===== config.mk =====
export PLATFORM = asap7
export DESIGN_NAME = bayer_pattern_gen
export DESIGN_NICKNAME = d
export VERILOG_FILES = /design/src/rtl/bayer_pattern_gen.sv
export SDC_FILE = /design/constraint.sdc
export NUM_CORES = 1
export LEC_CHECK = 0
export CORE_UTILIZATION = 38
export CORNER = BC
export CTS_CLUSTER_DIAMETER = 40
export CTS_CLUSTER_SIZE = 20
export DETAILED_ROUTE_END_ITERATION = 8
export DONT_BUFFER_PORTS = 1
export PLACE_DENSITY = 0.65
export SLEW_MARGIN = 20
export SYNTH_ARGS = -nofsm -noshare
export SYNTH_HDL_FRONTEND = slang
export SYNTH_SLANG_ARGS = --single-unit

===== constraint.sdc =====
# times in ps, capacitances in fF
create_clock -name iCLK -period 260 [get_ports iCLK]
set_clock_uncertainty 20 [all_clocks]
set_input_delay 39 -clock iCLK [delete_from_list [all_inputs] [get_ports iCLK]]
set_output_delay 39 -clock iCLK [all_outputs]
set_load 5 [all_outputs]

===== src/rtl/bayer_pattern_gen.sv =====
// bayer_pattern_gen: raw 12-bit test-pattern source with line/frame timing.
// Ports:
//   iCLK, iRST       clock (rising edge), asynchronous active-high reset
//   iSTART           frame request, honoured only while idle
//   iCONT            chain the next frame directly after vertical blanking
//   iMODE, iLEVEL    pattern select and level, captured at each frame start
//   oDATA, oDVAL     pixel value and valid
//   oX_Cont, oY_Cont current column and line
//   oBUSY            high whenever a frame is in progress
//   oFRAME_DONE      one-cycle pulse on the last vertical-blank cycle
module bayer_pattern_gen #(
    parameter int H_ACTIVE = 640,
    parameter int V_ACTIVE = 480,
    parameter int H_BLANK  = 16,
    parameter int V_BLANK  = 64
) (
    input  logic        iCLK,
    input  logic        iRST,
    input  logic        iSTART,
    input  logic        iCONT,
    input  logic [1:0]  iMODE,
    input  logic [11:0] iLEVEL,
    output logic [11:0] oDATA,
    output logic        oDVAL,
    output logic [10:0] oX_Cont,
    output logic [10:0] oY_Cont,
    output logic        oBUSY,
    output logic        oFRAME_DONE
);
    localparam int BMAX = H_BLANK > V_BLANK ? H_BLANK : V_BLANK;
    localparam int BW = $clog2(BMAX + 1);
    localparam logic [10:0] X_LAST = 11'(H_ACTIVE - 1);
    localparam logic [10:0] Y_LAST = 11'(V_ACTIVE - 1);
    localparam logic [10:0] X_HALF = 11'(H_ACTIVE / 2);
    localparam logic [BW-1:0] HB_LAST = BW'(H_BLANK - 1);
    localparam logic [BW-1:0] VB_LAST = BW'(V_BLANK - 1);
    localparam logic [BW-1:0] ONE = BW'(1);

    typedef enum logic [1:0] {IDLE, ACTIVE, HBLANK, VBLANK} state_t;

    state_t          state;
    logic [1:0]      mode;
    logic [11:0]     level;
    logic [BW-1:0]   cnt;
    logic            frame_start;

    function automatic logic [11:0] pix(input logic [1:0] m, input logic [11:0] l,
                                        input logic [10:0] px, input logic [10:0] py);
        return m == 2'd0 ? l :
               m == 2'd1 ? {px[9:0], 2'b00} :
               m == 2'd2 ? {12{px[3] ^ py[3]}} :
               (px >= X_HALF ? l : 12'h000);
    endfunction

    assign frame_start = (state == IDLE && iSTART) || (state == VBLANK && cnt == VB_LAST && iCONT);

    // Pixel outputs are computed from the next column/line so they land in the
    // same register stage as oX_Cont/oY_Cont.
    always_ff @(posedge iCLK or posedge iRST) begin
        if (iRST) begin
            state       <= IDLE;
            mode        <= 2'd0;
            level       <= 12'h000;
            cnt         <= '0;
            oDATA       <= 12'h000;
            oDVAL       <= 1'b0;
            oX_Cont     <= 11'd0;
            oY_Cont     <= 11'd0;
            oBUSY       <= 1'b0;
            oFRAME_DONE <= 1'b0;
        end else begin
            oFRAME_DONE <= 1'b0;
            if (frame_start) begin
                state   <= ACTIVE;
                mode    <= iMODE;
                level   <= iLEVEL;
                cnt     <= '0;
                oX_Cont <= 11'd0;
                oY_Cont <= 11'd0;
                oDVAL   <= 1'b1;
                oDATA   <= pix(iMODE, iLEVEL, 11'd0, 11'd0);
                oBUSY   <= 1'b1;
            end else begin
                case (state)
                    ACTIVE: begin
                        if (oX_Cont == X_LAST) begin
                            state   <= HBLANK;
                            cnt     <= '0;
                            oX_Cont <= 11'd0;
                            oDVAL   <= 1'b0;
                            oDATA   <= 12'h000;
                        end else begin
                            oX_Cont <= oX_Cont + 11'd1;
                            oDATA   <= pix(mode, level, oX_Cont + 11'd1, oY_Cont);
                        end
                    end
                    HBLANK: begin
                        if (cnt == HB_LAST) begin
                            cnt <= '0;
                            if (oY_Cont < Y_LAST) begin
                                state   <= ACTIVE;
                                oY_Cont <= oY_Cont + 11'd1;
                                oDVAL   <= 1'b1;
                                oDATA   <= pix(mode, level, 11'd0, oY_Cont + 11'd1);
                            end else begin
                                state       <= VBLANK;
                                oY_Cont     <= 11'd0;
                                oFRAME_DONE <= (V_BLANK == 1);
                            end
                        end else begin
                            cnt <= cnt + ONE;
                        end
                    end
                    VBLANK: begin
                        if (cnt == VB_LAST) begin
                            state <= IDLE;
                            cnt   <= '0;
                            oBUSY <= 1'b0;
                        end else begin
                            cnt         <= cnt + ONE;
                            oFRAME_DONE <= (cnt + ONE) == VB_LAST;
                        end
                    end
                    default: ;
                endcase
            end
        end
    end
endmodule


==> results.yml, run 1 <==
status:
  status: "finished, violations left"
  violations: "setup timing"
routing:
  drcViolationCount: 0
  viasPerCell: 6.96
  via_count: 4704
  antenna_left: 0
  dr.first_iter.drc_count: 87
  wire_per_inst_um: 2.00
  drt_wl_total_um: 1350
  first_pass_iters: 4
global_route:
  grt_pass1_vias: 4281
  overflow: 0
  grt_usage_pct: 8.21
  grt_max_degree: 59
  grt_pass1_wl_um: 2180
critical_path:
  startpoint_type: "flip-flop"
  critical_path.top_delay_family: "simple AND/OR/NAND/NOR gates"
  cp_cell_sequence: "OR5x1 -> OR5x1 -> OA211x2 -> OR3x2 -> OAI21x1 -> OA21x2"
  critPathSlowestCell: "DFFASRHQNx1"
  critPathKind: "reg -> reg"
  max_stage_delay_ps: 43
  cp_max_fo: 7
  critPathCaptureType: "flip-flop"
  crit_arrival_ps: 274
  worst_ep_required_time_ps: 273
  cpMostUsedCell: "OR5x1"
  critPathBufInv: 0
clocking:
  cts.root.buffer_cell: "BUFx4"
  clk_latency_ps: 47
  cts_tree: "done"
  clockBufferDepth: 2
  clk_pin_slew_worst_paths_ps: 15
  clock-sinks: 58
  numCtsBuffers: 9
  cts_htree_levels: 3
synth:
  syn_avg_cell_area_um2: 0.133
  ys_seq_area_share_pct: 38.4
  synth_flop_cell: "DFFASRHQNx1"
  netlist.area_leader.share_pct: 38.4
  async_reset_ff_share_pct: 100
  synth_largest_area_cell: "DFFASRHQNx1"
  synth_commonest_cells: "DFFASRHQNx1 (58), INVx1 (52), AO21x1 (43), OA21x2 (28)"
  syn_area_um2: 57.2
  ys_ff_latch: 58
  post-synth-top-count-cell: "DFFASRHQNx1"
  ys_warn_count: 1
  post_synth_num_cell_types: 32
  yosys-top-cells-area: "DFFASRHQNx1 (38%), AO21x1 (6.6%), OA21x2 (5.0%)"
  syn-instance-count: 431
sta:
  relSlewSlack_pct: 69.7
  worst_slack_ps: -0.542
  period_share_pct: 100
  rsz0062_at_grt: "yes"
  hold_viol_final: 0
  setup_viol: 7
  period_needed_ps: 261
  fmax_mhz: 3840
  finalSetupTns_ps: -2.29
  slew_viol_final: 0
  max_slew.worst_pin.slew_ps: 96.8
min_path:
  hp-class: "in -> async"
floorplanning:
  core-area_um2: 148
  num_rows: 45
  ioPinCount: 55
  die_h_um: 14.3
  die_width_um: 14.3
  initial_core_util_pct: 38.6
  dieArea_um2: 204
power_and_ir_drop:
  p_leak_nw: 44.5
  power_density_mw_per_mm2: 9350
  ir_drop_mv: 2.18
placement:
  gp_congestion: 0.574
  dpl.hpwl_um: 982
  port_buffers: 0
  dp.cells: 602
layout:
  drive_gt1_share_pct: 38.9
  syn2layout_area_growth_pct: 25.2
  diodes: 0
  fin_cells: 676
  nets: 599
job:
  cap_violations: 0
## metal layers
layer	wire [um]	part of all wire [%]	vias up	track usage, %
M7	0	0	-	0
M6	0	0	0	0
M5	37	2.7	0	2.57
M4	132	9.8	41	2.83
M3	664	49	296	16.0
M2	516	38	2625	18.8
M1	-	-	1742	-
## registers in the layout, summed over array words and instances, names as in the netlist, 2 cells and up
name and count:
cnt 7, level 12, mode 2, oDATA 12, oX_Cont 11, oY_Cont 9, state 2
## final timing paths
| path | startpoint | to | slack, ps | cells after the start |
|---|---|---|---|---|
| setup / recovery | cnt[4] | oY_Cont[7] | -0.5 | 6 |
| hold / removal | iRST | oY_Cont[7] | 4 | 4 |
| setup reg to reg | cnt[4] | oY_Cont[7] | -0.5 | 6 |
| hold reg to reg | oDATA[3] | oDATA[3] | 19 | 1 |
| max in group asynchronous | iRST | oX_Cont[9] | 188 | 4 |
| min in group iCLK | iLEVEL[1] | level[1] | 9 | 4 |
## worst reg2reg max path, stage by stage, from the launching register on
cell         delay [ps]
DFFASRHQNx1          43
OR5x1                37
OR5x1                43
OA211x2              37
OR3x2                36
OAI21x1              15
OA21x2               17
## area by class of cell
type,count,area (um2)
Fill cell,773,76.6
Multi-Input combinational cell,287,30.6
Sequential cell,58,22.0
Timing Repair Buffer,113,9.74
Tap cell,90,2.62
Tie cell,60,2.62
Inverter,52,2.27
Clock buffer,15,1.72
Clock inverter,1,0.0729
## logic make-up after synthesis
group,after synthesis,synth area share (%)
other,2,0.153
AO/OA/AOI/OAI,142,27.8
XOR/XNOR,9,2.52
flip-flops,58,38.4
AND/OR/NAND/NOR,136,22.4
buffers and inverters,84,8.71
## per-stage QoR
| stage | power [mW] | instance area (um2) | utilization (%) | worst slack [ps] | hold slack [ps] |
|---|---|---|---|---|---|
| global placement | 0.371 | 64.9 | 43.8 | -2.69 | 19.3 |
| finish | 0.670 | 71.7 | 48.3 | -0.542 | 3.70 |
| CTS | 0.672 | 70.6 | 47.6 | -1.57 | 6.29 |
| detailed placement | 0.372 | 64.9 | 43.8 | -6.44 | 19.3 |
| floorplan | 0.363 | 60.0 | - | -9.97 | 17.2 |
| global route | 0.692 | 71.7 | 48.3 | -5.38 | 6.28 |
## placed cells by master, fill, tap and decap left out, types with 9 or more instances in the layout
| cell | synthesis | routed |
|---|---|---|
| OR2x2 | 16 | 16 |
| NAND2x1 | 21 | 20 |
| BUFx6f | 4 | 10 |
| OAI21x1 | 17 | 17 |
| TIEHIx1 | 1 | 58 |
| INVx1 | 52 | 52 |
| OA21x2 | 28 | 28 |
| AO21x1 | 43 | 43 |
| NOR2x1 | 22 | 21 |
| BUFx4 | 0 | 9 |
| AOI21x1 | 13 | 13 |
| BUFx3 | 6 | 53 |
| OA211x2 | 19 | 19 |
| OR3x1 | 21 | 20 |
| XNOR2x2 | 9 | 9 |
| OR4x1 | 11 | 11 |
| BUFx2 | 22 | 53 |
| DFFASRHQNx1 | 58 | 58 |
| AND2x2 | 16 | 14 |
| AND3x1 | 13 | 13 |
## where the power goes
| part | leakage, nW | internal, mW | total (mW) | switching [mW] |
|---|---|---|---|---|
| combinational | 36.4 | 0.0490 | 0.111 | 0.0624 |
| sequential | 6.71 | 0.262 | 0.274 | 0.0128 |
| clock | 1.40 | 0.159 | 0.284 | 0.126 |
| total | 44.5 | 0.469 | 0.670 | 0.201 |
## repair_timing
item                                   4_1_cts  5_1_grt
resized for setup                            2        9
pin swaps                                    8       11
hold buffers                                49        1
setup buffers                                3        5
gates cloned                                 0        0
endpoints found under the hold margin       84        1
setup endpoints to repair                   14       27
Note: power is estimated with default switching activity, not from simulation.
==> inputs of run 2 (changes only) <==
- CTS_CLUSTER_DIAMETER: 40 -> 5
- PLACE_DENSITY: 0.65 -> 0.67
==> run 2 against run 1 <==
Design area shrank 1.4%. The flow now finishes without violations. Utilization is 0.68 points lower. Combinational power about the same.
==> results.yml, run 2 (synthesis results as in run 1) <==
routing:
  viasPerCell: 7.03
  dr.first_iter.drc_count: 112
  via_count: 4697
  wire_per_inst_um: 2.00
  drcViolationCount: 0
  antenna_left: 0
  first_pass_iters: 4
  drt_wl_total_um: 1330
clocking:
  cts_htree_levels: 3
  clock-sinks: 58
  clk_pin_slew_worst_paths_ps: 17
  clk_latency_ps: 47
  numCtsBuffers: 9
  clockBufferDepth: 2
  cts_tree: "done"
  cts.root.buffer_cell: "BUFx4"
critical_path:
  crit_arrival_ps: 272
  max_stage_delay_ps: 47
  critPathCaptureType: "flip-flop"
  worst_ep_required_time_ps: 274
  startpoint_type: "flip-flop"
  cp_cell_sequence: "OR5x1 -> OR5x1 -> OA211x2 -> OR3x2 -> OAI21x1 -> OA21x2"
  critPathBufInv: 0
  critical_path.top_delay_family: "simple AND/OR/NAND/NOR gates"
  cp_max_fo: 7
  cpMostUsedCell: "OR5x1"
  critPathKind: "reg -> reg"
  critPathSlowestCell: "DFFASRHQNx1"
layout:
  nets: 591
  final_cell_mix: "DFFASRHQNx1 (58), TIEHIx1 (58), INVx1 (52), BUFx3 (50), BUFx2 (47)"
  diodes: 0
  reg_top3: "level: 12 flops, oDATA: 12 flops, oX_Cont: 11 flops"
  syn2layout_area_growth_pct: 23.5
  fin_util_pct: 47.7
  drive_gt1_share_pct: 37.7
  final_area_um2: 70.7
placement:
  dpl.hpwl_um: 984
  port_buffers: 0
  dp_slack_ps: 0.160
  place_area_um2: 64.4
  gp_congestion: 0.563
floorplanning:
  dieArea_um2: 204
  initial_core_util_pct: 38.6
  core-area_um2: 148
  die_h_um: 14.3
  ioPinCount: 55
  die_width_um: 14.3
  num_rows: 45
sta:
  period_needed_ps: 258
  fmax_mhz: 3870
  rsz0062_at_grt: "yes"
  max_slew.worst_pin.slew_ps: 84.8
  slew_viol_final: 0
  hold_viol_final: 0
  setup_viol: 0
  worst_slack_ps: 1.62
  finalSetupTns_ps: 0
  period_share_pct: 99.4
  relSlewSlack_pct: 73.5
power_and_ir_drop:
  p_leak_nw: 43.0
  ir_drop_mv: 2.91
  power_density_mw_per_mm2: 9660
  seqPwrFrac_pct: 40.1
  internal-power_uw: 475
  switchingPower_uw: 208
  comb_power_share_pct: 16.1
  p_clk_share_pct: 43.8
  switching_share_pct: 30.4
job:
  cap_violations: 0
global_route:
  grt_max_degree: 38
  grt_pass1_vias: 4332
  grt_pass1_wl_um: 2130
  overflow: 0
  grt_usage_pct: 8.05
min_path:
  hp-class: "in -> async"
status:
  status: "complete, no violations"
run 2: cell types whose count changed in the layout (fill, tap and decap cells not counted), moves of 2 or more:
cell    change
BUFx3       -3
BUFx4f      +2
BUFx6f      -4
BUFx2       -6
run 2: final timing paths:
check / startpoint / endpoint / slack (ps) / cells after the start
max: cnt[1] / oY_Cont[1] / 2 / 6
min: iRST / oY_Cont[5] / 2 / 4
max reg2reg: cnt[1] / oY_Cont[1] / 2 / 6
min reg2reg: oDATA[3] / oDATA[3] / 19 / 1
max in group asynchronous: iRST / oX_Cont[8] / 197 / 4
min in group iCLK: iMODE[1] / oDATA[10] / 9 / 3
run 2: tightest hold or removal path, delay by kind of cell:
family	cells	cell delay, ps
buffers and inverters	4	49
run 2: per-layer routing:
| layer | share of wire (%) | vias up | wire, um | track usage, % |
|---|---|---|---|---|
| M7 | 0 | - | 0 | 0 |
| M6 | 0 | 0 | 0 | 0 |
| M4 | 9.6 | 43 | 128 | 2.54 |
| M3 | 50 | 282 | 668 | 16.2 |
| M1 | - | 1726 | - | - |
| M5 | 2.5 | 0 | 34 | 2.35 |
| M2 | 38 | 2646 | 504 | 18.1 |
run 2: what timing repair did:
item / 4_1_cts / 5_1_grt
pin swaps: 1 / 7
hold buffers: 45 / 1
endpoints found under the hold margin: 84 / 1
setup endpoints to repair: 7 / 19
gates cloned: 0 / 1
resized for setup: 1 / 5
setup buffers: 1 / 6
run 2: power groups by stage:
stage / logic [mW] / clock network, mW / registers (mW)
2_1_floorplan: 0.0848 / 0 / 0.278
3_3_place_gp: 0.0911 / 0 / 0.280
3_5_place_dp: 0.0915 / 0 / 0.280
4_1_cts: 0.109 / 0.301 / 0.274
5_1_grt: 0.116 / 0.314 / 0.274
6_report: 0.110 / 0.299 / 0.274
run 2: layout make-up:
type | count | area, um2
inverter | 52 | 2.27
tap | 90 | 2.62
clock buffer | 13 | 1.68
sequential | 58 | 22.0
fill | 760 | 77.6
multi-input combinational | 287 | 30.3
clock inverter | 3 | 0.233
timing repair buffer | 105 | 8.91
tie | 60 | 2.62
run 2: per-stage QoR:
| stage | cells | total power [mW] | hold WS (ps) |
|---|---|---|---|
| floorplan | 489 | 0.363 | 17.2 |
| global placement | 598 | 0.371 | 18.8 |
| detailed placement | 598 | 0.372 | 19.2 |
| CTS | 660 | 0.684 | 2.95 |
| global route | 668 | 0.704 | 1.16 |
| finish | 668 | 0.683 | 2.26 |
